==> config.mk <==
export PLATFORM = ihp-sg13g2
export DESIGN_NAME = memory_port_arbiter_flat
export DESIGN_NICKNAME = d
export VERILOG_FILES = /design/src/rtl/memory_port_arbiter_pkg.sv /design/src/rtl/memory_port_arbiter_if.sv /design/src/rtl/memory_port_arbiter_round_robin_picker_2.sv /design/src/rtl/memory_port_arbiter.sv /design/src/flat_wrapper.sv
export SDC_FILE = /design/constraint.sdc
export NUM_CORES = 1
export LEC_CHECK = 0
export BUFFER_PORTS_ARGS = -buffer_cell sg13g2_buf_2
export CELL_PAD_IN_SITES_DETAIL_PLACEMENT = 0
export CELL_PAD_IN_SITES_GLOBAL_PLACEMENT = 2
export CORE_ASPECT_RATIO = 1.1
export CORE_MARGIN = 18
export CORE_UTILIZATION = 31
export CTS_CLUSTER_DIAMETER = 120
export DETAILED_ROUTE_END_ITERATION = 8
export GPL_ROUTABILITY_DRIVEN = 0
export PLACE_DENSITY = 0.88
export REMOVE_ABC_BUFFERS = 1
export SLEW_MARGIN = 25
export SYNTH_ARGS = -nofsm -noshare
export SYNTH_HDL_FRONTEND = slang
export SYNTH_HIERARCHICAL = 1
export SYNTH_SLANG_ARGS = --single-unit
==> constraint.sdc <==
create_clock -name i_Clock -period 1.5 [get_ports i_Clock]
set_clock_uncertainty 0.1 [all_clocks]
set_input_delay 0.225 -clock i_Clock [delete_from_list [all_inputs] [get_ports i_Clock]]
set_output_delay 0.225 -clock i_Clock [all_outputs]
set_load 0.02 [all_outputs]
==> src/rtl/memory_port_arbiter_pkg.sv <==
// rtl/memory_port_arbiter_pkg.sv - shared widths, FSM states and owner IDs for the memory port arbiter
package memory_port_arbiter_pkg;
  localparam int XLEN   = 32;
  localparam int STRB_W = XLEN / 8;

  typedef enum logic [1:0] {
    ARB_IDLE      = 2'd0,
    ARB_ISSUE     = 2'd1,
    ARB_WAIT_RESP = 2'd2
  } arb_state_t;

  typedef enum logic {
    ARB_OWNER_INS  = 1'b0,
    ARB_OWNER_DATA = 1'b1
  } arb_owner_t;
endpackage

==> src/rtl/memory_port_arbiter_if.sv <==
// rtl/memory_port_arbiter_if.sv - fetch, load/store and memory-side signals of the arbiter
interface memory_port_arbiter_if;
  import memory_port_arbiter_pkg::*;

  logic              i_Ins_Req_Valid;
  logic              o_Ins_Req_Ready;
  logic [XLEN-1:0]   i_Ins_Addr;
  logic              o_Ins_Resp_Valid;
  logic [XLEN-1:0]   o_Ins_Resp_Data;

  logic              i_Data_Req_Valid;
  logic              o_Data_Req_Ready;
  logic [XLEN-1:0]   i_Data_Addr;
  logic              i_Data_Write_Enable;
  logic [XLEN-1:0]   i_Data_Write_Data;
  logic [STRB_W-1:0] i_Data_Byte_Enable;
  logic              o_Data_Resp_Valid;
  logic [XLEN-1:0]   o_Data_Resp_Data;

  logic              o_Mem_Req_Valid;
  logic              i_Mem_Req_Ready;
  logic [XLEN-1:0]   o_Mem_Addr;
  logic [XLEN-1:0]   o_Mem_Write_Data;
  logic              o_Mem_Write_Enable;
  logic [STRB_W-1:0] o_Mem_Byte_Enable;
  logic              i_Mem_Resp_Valid;
  logic [XLEN-1:0]   i_Mem_Resp_Data;
  logic              o_Busy;

  modport slave (
    input  i_Ins_Req_Valid, i_Ins_Addr,
    output o_Ins_Req_Ready, o_Ins_Resp_Valid, o_Ins_Resp_Data,
    input  i_Data_Req_Valid, i_Data_Addr, i_Data_Write_Enable, i_Data_Write_Data, i_Data_Byte_Enable,
    output o_Data_Req_Ready, o_Data_Resp_Valid, o_Data_Resp_Data,
    output o_Mem_Req_Valid, o_Mem_Addr, o_Mem_Write_Data, o_Mem_Write_Enable, o_Mem_Byte_Enable,
    input  i_Mem_Req_Ready, i_Mem_Resp_Valid, i_Mem_Resp_Data,
    output o_Busy
  );

  modport master (
    output i_Ins_Req_Valid, i_Ins_Addr,
    input  o_Ins_Req_Ready, o_Ins_Resp_Valid, o_Ins_Resp_Data,
    output i_Data_Req_Valid, i_Data_Addr, i_Data_Write_Enable, i_Data_Write_Data, i_Data_Byte_Enable,
    input  o_Data_Req_Ready, o_Data_Resp_Valid, o_Data_Resp_Data,
    input  o_Mem_Req_Valid, o_Mem_Addr, o_Mem_Write_Data, o_Mem_Write_Enable, o_Mem_Byte_Enable,
    output i_Mem_Req_Ready, i_Mem_Resp_Valid, i_Mem_Resp_Data,
    input  o_Busy
  );
endinterface

==> src/rtl/memory_port_arbiter_round_robin_picker_2.sv <==
// rtl/memory_port_arbiter_round_robin_picker_2.sv - two-way round-robin grant, bit 0 = fetch, bit 1 = load/store
module round_robin_picker_2
  import memory_port_arbiter_pkg::*;
(
  input  logic       ins_valid,
  input  logic       data_valid,
  input  arb_owner_t last_grant,
  output logic [1:0] grant
);
  always_comb begin
    grant = 2'b00;
    if (ins_valid && data_valid) begin
      grant = (last_grant == ARB_OWNER_DATA) ? 2'b01 : 2'b10;
    end else if (ins_valid) begin
      grant = 2'b01;
    end else if (data_valid) begin
      grant = 2'b10;
    end
  end
endmodule

==> src/rtl/memory_port_arbiter.sv <==
// rtl/memory_port_arbiter.sv - shares one memory port between fetch and load/store, one transaction in flight
module memory_port_arbiter
  import memory_port_arbiter_pkg::*;
(
  input  logic                  i_Clock,
  input  logic                  i_Reset,
  memory_port_arbiter_if.slave  bus
);
  arb_state_t        r_State;
  arb_owner_t        r_Last_Grant;
  arb_owner_t        r_Owner;
  logic              r_Mem_Req_Valid;
  logic [XLEN-1:0]   r_Mem_Addr;
  logic [XLEN-1:0]   r_Mem_Write_Data;
  logic              r_Mem_Write_Enable;
  logic [STRB_W-1:0] r_Mem_Byte_Enable;
  logic              r_Ins_Resp_Valid;
  logic [XLEN-1:0]   r_Ins_Resp_Data;
  logic              r_Data_Resp_Valid;
  logic [XLEN-1:0]   r_Data_Resp_Data;
  logic [1:0]        grant;
  logic              ins_fire;
  logic              data_fire;

  round_robin_picker_2 u_picker (
    .ins_valid  (bus.i_Ins_Req_Valid),
    .data_valid (bus.i_Data_Req_Valid),
    .last_grant (r_Last_Grant),
    .grant      (grant)
  );

  // Ready is only offered from IDLE and never while reset is being applied.
  assign bus.o_Ins_Req_Ready  = (r_State == ARB_IDLE) && !i_Reset && grant[0];
  assign bus.o_Data_Req_Ready = (r_State == ARB_IDLE) && !i_Reset && grant[1];
  assign ins_fire  = bus.i_Ins_Req_Valid  && bus.o_Ins_Req_Ready;
  assign data_fire = bus.i_Data_Req_Valid && bus.o_Data_Req_Ready;

  assign bus.o_Mem_Req_Valid    = r_Mem_Req_Valid;
  assign bus.o_Mem_Addr         = r_Mem_Addr;
  assign bus.o_Mem_Write_Data   = r_Mem_Write_Data;
  assign bus.o_Mem_Write_Enable = r_Mem_Write_Enable;
  assign bus.o_Mem_Byte_Enable  = r_Mem_Byte_Enable;
  assign bus.o_Ins_Resp_Valid   = r_Ins_Resp_Valid;
  assign bus.o_Ins_Resp_Data    = r_Ins_Resp_Data;
  assign bus.o_Data_Resp_Valid  = r_Data_Resp_Valid;
  assign bus.o_Data_Resp_Data   = r_Data_Resp_Data;
  assign bus.o_Busy             = (r_State != ARB_IDLE);

  always_ff @(posedge i_Clock) begin
    if (i_Reset) begin
      r_State            <= ARB_IDLE;
      r_Last_Grant       <= ARB_OWNER_DATA;
      r_Owner            <= ARB_OWNER_INS;
      r_Mem_Req_Valid    <= 1'b0;
      r_Mem_Addr         <= '0;
      r_Mem_Write_Data   <= '0;
      r_Mem_Write_Enable <= 1'b0;
      r_Mem_Byte_Enable  <= '0;
      r_Ins_Resp_Valid   <= 1'b0;
      r_Ins_Resp_Data    <= '0;
      r_Data_Resp_Valid  <= 1'b0;
      r_Data_Resp_Data   <= '0;
    end else begin
      r_Ins_Resp_Valid  <= 1'b0;
      r_Data_Resp_Valid <= 1'b0;
      case (r_State)
        ARB_IDLE: begin
          if (ins_fire) begin
            r_Mem_Addr         <= bus.i_Ins_Addr;
            r_Mem_Write_Data   <= '0;
            r_Mem_Write_Enable <= 1'b0;
            r_Mem_Byte_Enable  <= '1;
            r_Owner            <= ARB_OWNER_INS;
            r_Last_Grant       <= ARB_OWNER_INS;
            r_Mem_Req_Valid    <= 1'b1;
            r_State            <= ARB_ISSUE;
          end else if (data_fire) begin
            r_Mem_Addr         <= bus.i_Data_Addr;
            r_Mem_Write_Data   <= bus.i_Data_Write_Data;
            r_Mem_Write_Enable <= bus.i_Data_Write_Enable;
            r_Mem_Byte_Enable  <= bus.i_Data_Byte_Enable;
            r_Owner            <= ARB_OWNER_DATA;
            r_Last_Grant       <= ARB_OWNER_DATA;
            r_Mem_Req_Valid    <= 1'b1;
            r_State            <= ARB_ISSUE;
          end
        end
        ARB_ISSUE: begin
          if (bus.i_Mem_Req_Ready) begin
            r_Mem_Req_Valid <= 1'b0;
            r_State         <= ARB_WAIT_RESP;
          end
        end
        ARB_WAIT_RESP: begin
          if (bus.i_Mem_Resp_Valid) begin
            if (r_Owner == ARB_OWNER_INS) begin
              r_Ins_Resp_Data  <= bus.i_Mem_Resp_Data;
              r_Ins_Resp_Valid <= 1'b1;
            end else begin
              // Stores acknowledge with zero data regardless of what the bus returns.
              r_Data_Resp_Data  <= r_Mem_Write_Enable ? '0 : bus.i_Mem_Resp_Data;
              r_Data_Resp_Valid <= 1'b1;
            end
            r_State <= ARB_IDLE;
          end
        end
        default: r_State <= ARB_IDLE;
      endcase
    end
  end
endmodule

==> src/flat_wrapper.sv <==
// flat-port wrapper written by rule: the top's interface ports become plain ports
module memory_port_arbiter_flat import memory_port_arbiter_pkg::*;
  (i_Clock, i_Reset, bus_i_Ins_Req_Valid, bus_i_Ins_Addr, bus_o_Ins_Req_Ready, bus_o_Ins_Resp_Valid, bus_o_Ins_Resp_Data, bus_i_Data_Req_Valid, bus_i_Data_Addr, bus_i_Data_Write_Enable, bus_i_Data_Write_Data, bus_i_Data_Byte_Enable, bus_o_Data_Req_Ready, bus_o_Data_Resp_Valid, bus_o_Data_Resp_Data, bus_o_Mem_Req_Valid, bus_o_Mem_Addr, bus_o_Mem_Write_Data, bus_o_Mem_Write_Enable, bus_o_Mem_Byte_Enable, bus_i_Mem_Req_Ready, bus_i_Mem_Resp_Valid, bus_i_Mem_Resp_Data, bus_o_Busy);
  memory_port_arbiter_if bus_i ();
  input  logic i_Clock;
  input  logic i_Reset;
  input wire logic [$bits(bus_i.i_Ins_Req_Valid)-1:0] bus_i_Ins_Req_Valid;
  input wire logic [$bits(bus_i.i_Ins_Addr)-1:0] bus_i_Ins_Addr;
  output wire logic [$bits(bus_i.o_Ins_Req_Ready)-1:0] bus_o_Ins_Req_Ready;
  output wire logic [$bits(bus_i.o_Ins_Resp_Valid)-1:0] bus_o_Ins_Resp_Valid;
  output wire logic [$bits(bus_i.o_Ins_Resp_Data)-1:0] bus_o_Ins_Resp_Data;
  input wire logic [$bits(bus_i.i_Data_Req_Valid)-1:0] bus_i_Data_Req_Valid;
  input wire logic [$bits(bus_i.i_Data_Addr)-1:0] bus_i_Data_Addr;
  input wire logic [$bits(bus_i.i_Data_Write_Enable)-1:0] bus_i_Data_Write_Enable;
  input wire logic [$bits(bus_i.i_Data_Write_Data)-1:0] bus_i_Data_Write_Data;
  input wire logic [$bits(bus_i.i_Data_Byte_Enable)-1:0] bus_i_Data_Byte_Enable;
  output wire logic [$bits(bus_i.o_Data_Req_Ready)-1:0] bus_o_Data_Req_Ready;
  output wire logic [$bits(bus_i.o_Data_Resp_Valid)-1:0] bus_o_Data_Resp_Valid;
  output wire logic [$bits(bus_i.o_Data_Resp_Data)-1:0] bus_o_Data_Resp_Data;
  output wire logic [$bits(bus_i.o_Mem_Req_Valid)-1:0] bus_o_Mem_Req_Valid;
  output wire logic [$bits(bus_i.o_Mem_Addr)-1:0] bus_o_Mem_Addr;
  output wire logic [$bits(bus_i.o_Mem_Write_Data)-1:0] bus_o_Mem_Write_Data;
  output wire logic [$bits(bus_i.o_Mem_Write_Enable)-1:0] bus_o_Mem_Write_Enable;
  output wire logic [$bits(bus_i.o_Mem_Byte_Enable)-1:0] bus_o_Mem_Byte_Enable;
  input wire logic [$bits(bus_i.i_Mem_Req_Ready)-1:0] bus_i_Mem_Req_Ready;
  input wire logic [$bits(bus_i.i_Mem_Resp_Valid)-1:0] bus_i_Mem_Resp_Valid;
  input wire logic [$bits(bus_i.i_Mem_Resp_Data)-1:0] bus_i_Mem_Resp_Data;
  output wire logic [$bits(bus_i.o_Busy)-1:0] bus_o_Busy;
  assign bus_i.i_Ins_Req_Valid = bus_i_Ins_Req_Valid;
  assign bus_i.i_Ins_Addr = bus_i_Ins_Addr;
  assign bus_o_Ins_Req_Ready = bus_i.o_Ins_Req_Ready;
  assign bus_o_Ins_Resp_Valid = bus_i.o_Ins_Resp_Valid;
  assign bus_o_Ins_Resp_Data = bus_i.o_Ins_Resp_Data;
  assign bus_i.i_Data_Req_Valid = bus_i_Data_Req_Valid;
  assign bus_i.i_Data_Addr = bus_i_Data_Addr;
  assign bus_i.i_Data_Write_Enable = bus_i_Data_Write_Enable;
  assign bus_i.i_Data_Write_Data = bus_i_Data_Write_Data;
  assign bus_i.i_Data_Byte_Enable = bus_i_Data_Byte_Enable;
  assign bus_o_Data_Req_Ready = bus_i.o_Data_Req_Ready;
  assign bus_o_Data_Resp_Valid = bus_i.o_Data_Resp_Valid;
  assign bus_o_Data_Resp_Data = bus_i.o_Data_Resp_Data;
  assign bus_o_Mem_Req_Valid = bus_i.o_Mem_Req_Valid;
  assign bus_o_Mem_Addr = bus_i.o_Mem_Addr;
  assign bus_o_Mem_Write_Data = bus_i.o_Mem_Write_Data;
  assign bus_o_Mem_Write_Enable = bus_i.o_Mem_Write_Enable;
  assign bus_o_Mem_Byte_Enable = bus_i.o_Mem_Byte_Enable;
  assign bus_i.i_Mem_Req_Ready = bus_i_Mem_Req_Ready;
  assign bus_i.i_Mem_Resp_Valid = bus_i_Mem_Resp_Valid;
  assign bus_i.i_Mem_Resp_Data = bus_i_Mem_Resp_Data;
  assign bus_o_Busy = bus_i.o_Busy;
  memory_port_arbiter u_core (.i_Clock(i_Clock), .i_Reset(i_Reset), .bus(bus_i));
endmodule
# Word-level counts from Yosys, hierarchy flattened
# Index checks and enable logic that the tools add are counted.
[totals]
register_bits = 140
n_memories = 0
rom_bits = 0
word_cells = 62
ram_bits = 0
output_inout_bits = 139
latchBits = 0
input_bits = 139
[classes]
n_eq_ne = 5
mux = 25
order_cmp = 0
n_shift = 0
n_div = 0
n_reduce_logical = 17
n_bitwise = 3
add_sub_neg = 0
n_mul = 0
[op_table]
columns = ["cell", "n"]
rows = [
  ["$mux W32", 5],
  ["$mux W2", 8],
  ["$reduce_and A3 Y1", 4],
  ["$mux W1", 8],
  ["$mux W4", 2],
  ["$logic_and A1 B1 Y1", 6],
  ["$pmux W2 S3", 1],
  ["$reduce_bool A2 Y1", 3],
  ["$ne A2 B2 Y1 const B", 2],
  ["$ne A3 B1 Y1 const B", 1],
  ["$not A1 Y1", 3],
  ["$reduce_or A3 Y1", 1],
  ["$eq A2 B1 Y1 const B", 1],
  ["$eq A2 B2 Y1 const B", 1],
  ["$logic_not A2 Y1", 1],
  ["$pmux W1 S2", 1],
  ["$reduce_and A2 Y1", 1],
  ["$logic_not A1 Y1", 1],
]

# Longest topological paths before layout
[logic_depth]
depth_word = 8
depth_mapped = 8
ltp_nobuf = 6

# Hierarchy
# Netlist, hierarchy kept.
[modules_own_cells]
columns = ["mod", "area_per_inst_um2", "cells_each", "n_inst"]
rows = [
  ["memory_port_arbiter", 11273.4, 627, 1],
  ["round_robin_picker_2", 32.7, 4, 1],
]

# Worst setup path before layout
# No wires, ideal clock.
[synth_path]
path_type = "input to register"
start = "input bus_i_Data_Req_Valid"
end = "register u_core.r_Mem_Addr[29] (netlist: u_core/bus.o_Mem_Addr[29])"
path_buffers = 2
slack_ps = 317
cell_stages = 8
required_ps = 1262
t_arrival_ps = 945
setup_time_ps = 138
cell_sequence = "inv_1 -> a21oi_1 -> nor2b_1 -> and3_2 -> buf_8 -> buf_8 -> a21oi_2 -> a221oi_1"
[synth_via]
elab_chain_len = 7
elab_cells_between_ends = 11
classes_between = "mux (4); reduce/logical (7)"
[synth_rtl]
columns = ["element", "line_no", "rtl"]
rows = [
  ["start, declared", "flat_wrapper.sv:12", "input wire logic [$bits(bus_i.i_Data_Req_Valid)-1:0] bus_i_Data_Req_Valid;"],
  ["$mux W2", "memory_port_arbiter_round_robin_picker_2.sv:16", "end else if (data_valid) begin"],
  ["$mux W2", "memory_port_arbiter_round_robin_picker_2.sv:14", "end else if (ins_valid) begin"],
  ["$mux W2 (*)", "memory_port_arbiter_round_robin_picker_2.sv:12", "if (ins_valid && data_valid) begin"],
  ["named net u_core.grant[1]", "memory_port_arbiter.sv:21", "logic [1:0] grant;"],
  ["$logic_and A1 B1 Y1 (*)", "memory_port_arbiter.sv:34", "assign bus.o_Data_Req_Ready = (r_State == ARB_IDLE) && !i_Reset && grant[1];"],
  ["$logic_and A1 B1 Y1 (*)", "memory_port_arbiter.sv:36", "assign data_fire = bus.i_Data_Req_Valid && bus.o_Data_Req_Ready;"],
  ["$reduce_bool A2 Y1 (no line) (*)", "-", ""],
  ["$reduce_and A2 Y1 (no line) (*)", "-", ""],
  ["end signal, assigned", "memory_port_arbiter.sv:69", "r_Mem_Addr <= bus.i_Ins_Addr;"],
  ["end signal, assigned", "memory_port_arbiter.sv:78", "r_Mem_Addr <= bus.i_Data_Addr;"],
  ["end, declared", "memory_port_arbiter.sv:13", "logic [XLEN-1:0] r_Mem_Addr;"],
]
# Mark *: on every way through the listed nets, which the timed path passes. The rest lies on a longest branch.
# A chain may end at the register's enable or synchronous reset.

# Worst setup path in the final report
[layout_path]
start = "input bus_i_Mem_Resp_Valid"
end = "register u_core.r_Ins_Resp_Data[31] (netlist: u_core/bus.o_Ins_Resp_Data[31])"
[layout_via]
elab_chain_len = 1
[layout_rtl]
columns = ["element", "line_no", "rtl"]
rows = [
  ["start, declared", "flat_wrapper.sv:26", "input wire logic [$bits(bus_i.i_Mem_Resp_Valid)-1:0] bus_i_Mem_Resp_Valid;"],
  ["$reduce_and A3 Y1 (no line)", "-", ""],
  ["end signal, assigned", "memory_port_arbiter.sv:97", "r_Ins_Resp_Data <= bus.i_Mem_Resp_Data;"],
  ["end, declared", "memory_port_arbiter.sv:18", "logic [XLEN-1:0] r_Ins_Resp_Data;"],
]
# Every way passes these cells.

==> results by stage <==
Cells and area:
- The synthesis-to-layout area growth is 65.50%.
- The library cells used most frequently in the layout, excluding fill and tap cells, are sg13g2_buf_2 (292), sg13g2_nand2_1 (168), sg13g2_dfrbpq_1 (140), sg13g2_tiehi (140), sg13g2_dlygate4sd3_1 (136).
- In the final layout, the multi-input gates occupy 0.003309 mm².
- The total area of sequential cells is 0.006858 mm².
- Excluding fillers, the count of instances in the completed layout stands at 1,283.
- In the final layout, the share of cells above drive strength 1 is 0.2814.
- In the final design database the tool counted 1,412 nets.
- The layout has 1,994 filler cells.
- Leaving out fill and tap cells, the most frequent cell in the layout is sg13g2_buf_2.
- The number of antenna diodes is 0.

Floorplanning:
- The number of well-tap cells placed is 0.
- The number of cell rows is 52.
- The die covers 0.05154 mm².
- The core outline area is 0.03566 mm².
- The starting utilization of the core area is 0.3171.
- From bottom edge to top edge, the die measures 236.3 µm.
- The die boundary width is 218.1 µm.
- The number of ports placed on the die boundary is 278.

Synthesis:
- Of the synthesized area, sequential elements account for 0.6066.
- The summed instance area of the synthesized netlist is 0.01131 mm².
- The leading register cell type out of synthesis is sg13g2_dfrbpq_1.
- The post-synthesis cell type count is 25.
- The synthesized area divided by synthesized cell count is 17.92 µm².
- Counting every instance in the synthesized netlist gives 631.
- After synthesis the netlist holds a flip-flop and latch count of 140.
- The Yosys step of the flow raised 5 warnings.

Clock tree:
- For this design, the sink count on the clock tree is 140.
- The level count of the clock H-tree is 5.
- The TritonCTS buffer count is 49.
- TritonCTS built the clock tree.
- The clock input transition at the sequential cells of the worst setup and hold paths is 0.03 ns.
- In this run the deepest clock path goes through 3 buffers.
- In this run the clock root is driven by a sg13g2_buf_8.
- The clock latency on the worst-skew pair is 0.37 ns.

Global routing:
- The initial antenna violation count is 0.
- The total global routing track utilization is 0.08680.
- Entering global routing, the biggest net connects 17 pins.
- The via count of the first global-routing pass came to 6,890.
- The total overflow reported by the global router is 0.
- The first global-routing pass estimated 50,140 µm of wire.

Power:
- The share of total power dissipated in sequential elements is 0.493.
- The total power draw is 10.56 mW.
- The cell-internal power is 8.771 mW.
- The share of total power dissipated in the clock network is 0.433.
- The largest voltage drop on the vdd net is 0.009473 V.
- For this design the total switching power over the nets is 1.792 mW.
- Of the total power, combinational logic draws 0.074.
- Of the total power, the share spent switching nets is 0.1696.
- The analysis attributes to cell leakage a power of 1210 nW.
- For this design the ratio of total power to cell area is 564.5 mW/mm².

Timing:
- The final clock period utilization by the worst path is 0.9119.
- The worst max-slew margin expressed relative to the limit is 0.8854.
- The final number of max-transition violations is 0.
- Setup repair after global routing left no endpoint under its margin.
- The number of max-fanout violations in the final report came to 1.
- The number of hold violations in the final report is 0.
- The final-report setup violation count is 0.
- The fmax is 0.7311 GHz.
- The setup TNS is 0 ns.
- The time the worst path needs with I/O delays and setup is 1.368 ns.
- At the pin with the least slew margin, the transition time is 0.2873 ns.

Min path:
- The path category of the worst min-delay check is in2reg.
- The worst hold path was traced through 3 stages.

Drt:
- In this run, the number of DRC markers left after iteration 0 of detailed routing was 367.
- The first detailed-routing pass ran for 5 iterations.
- The wire length after detailed routing is 34,050 µm.
- In this run the remaining antenna-violating nets after routing total 0.
- The routed layout has 6,412 vias.
- In the routed design, unresolved DRC markers number 0.
- The mean routed wirelength per cell is 26.54 µm.
- The average via count per standard cell is 4.998.

Place:
- After detailed placement, the design holds a cell count of 1,086.
- Input and output buffers added on the ports amount to 277.
- The sum of net half-perimeters after detailed placement is 25,250 µm.

Status:
- The run finished, with violations left.
- The checks that failed: fanout limit.

Job:
- The max-capacitance violation count is 0.

Worst setup path:
- The critical path data required time is 1.64 ns.
- The category of the worst setup path capture point is a flop.
- The kind of critical path is in2reg.
- STA classifies the critical path startpoint as an input port.
- In this run the worst path has a maximum fanout of 6.
- For the worst flop-to-flop path, the logic depth is 7.
- Data arrives at the worst endpoint at 1.51 ns.
## registers in the layout, indices dropped and copies added, names as in the netlist
name and cells:
u_core/bus.o_Mem_Write_Enable 1, u_core/bus.o_Ins_Resp_Valid 1, u_core/bus.o_Data_Resp_Valid 1, u_core/r_Last_Grant 1, u_core/r_Owner 1, u_core/bus.o_Mem_Byte_Enable 4, u_core/bus.o_Ins_Resp_Data 32, u_core/bus.o_Mem_Write_Data 32
u_core/bus.o_Mem_Addr 32, u_core/bus.o_Data_Resp_Data 32, u_core/bus.o_Mem_Req_Valid 1, u_core/r_State 2
## cell families (layout without fill, tap and decap cells)
group,after synthesis,after routing,share of synthesized area
other cells,1,140,0.0006419
flops,140,140,0.6066
compound gates,177,177,0.1641
buf+inv,122,635,0.1006
simple gates,191,191,0.1281
## synthesized netlist by cell type, types with 3 or more instances
cell type | n | share of area
sg13g2_a22oi_1 | 33 | 0.032
sg13g2_buf_8 | 13 | 0.027
sg13g2_nand2_1 | 168 | 0.11
sg13g2_inv_1 | 70 | 0.034
sg13g2_a21oi_1 | 107 | 0.086
sg13g2_buf_16 | 3 | 0.012
sg13g2_a221oi_1 | 33 | 0.042
sg13g2_buf_2 | 21 | 0.017
sg13g2_dfrbpq_1 | 140 | 0.61
sg13g2_buf_1 | 13 | 0.0083
sg13g2_and2_1 | 3 | 0.0024
sg13g2_nand2b_1 | 3 | 0.0024
sg13g2_nor2_1 | 5 | 0.0032
sg13g2_nor2b_1 | 3 | 0.0024
## power by group through the flow
stage | clock network [mW] | logic [mW] | registers (mW)
after floorplan | 0 | 0.166 | 5.29
after global placement | 0 | 0.538 | 5.24
after detailed placement | 0 | 0.540 | 5.25
after CTS | 4.64 | 0.764 | 5.21
after global routing | 4.82 | 0.844 | 5.21
final | 4.58 | 0.779 | 5.21
## metrics by stage
step,hold WS (ns),cell area (µm²),setup WS (ns),util
after floorplan,0.1777,11560,-0.7327,-
after global placement,0.1838,14910,-0.02122,0.4182
after detailed placement,0.1879,14910,0.02173,0.4182
after CTS,0.05481,18700,0.04762,0.5245
after global routing,0.08952,18710,0.01175,0.5247
final,0.06393,18710,0.1321,0.5247
## final timing paths
check / from / end / slack, ns
setup / recovery: bus_i_Mem_Resp_Valid / u_core/bus.o_Ins_Resp_Data[31]$_SDFFE_PP0P_ / 0.13
hold / removal: i_Reset / u_core/r_Last_Grant$_SDFFE_PP1P_ / 0.06
setup reg to reg: u_core/r_Last_Grant$_SDFFE_PP1P_ / u_core/bus.o_Mem_Addr[18]$_SDFFE_PP0P_ / 0.14
hold reg to reg: u_core/bus.o_Mem_Byte_Enable[0]$_SDFFE_PP0P_ / u_core/bus.o_Mem_Byte_Enable[0]$_SDFFE_PP0P_ / 0.19
## per-layer routing
layer	wire length [µm]	track usage	vias to the layer above
Metal4	682	0.001305	0
Metal2	16880	0.2053	2898
Metal3	16490	0.1473	138
Metal1	-	-	3376
Metal5	0	0	-
## worst max-delay path: stages
cell and delay [ns]:
sg13g2_dlygate4sd3_1 0.36, sg13g2_buf_2 0.09, sg13g2_nor2b_1 0.16, sg13g2_and3_1 0.35, sg13g2_buf_1 0.18, sg13g2_nand2_1 0.08
sg13g2_a21oi_1 0.07
## area by class of cell
type,instances,area share
multi-input cells,368,0.1768
clock buffers,49,0.08038
clock inverters,12,0.003490
flip-flops and latches,140,0.3665
inverters,70,0.02036
repair buffers,504,0.2981
tie cells,140,0.05430
## repair_timing
action                                  in CTS  in global routing
endpoints found under the hold margin      137                  0
resized for setup                            0                  3
setup buffers                                0                  0
hold buffers                               136                  0
endpoints found under the setup margin       0                 29
Power figures use the tool's default switching activity.
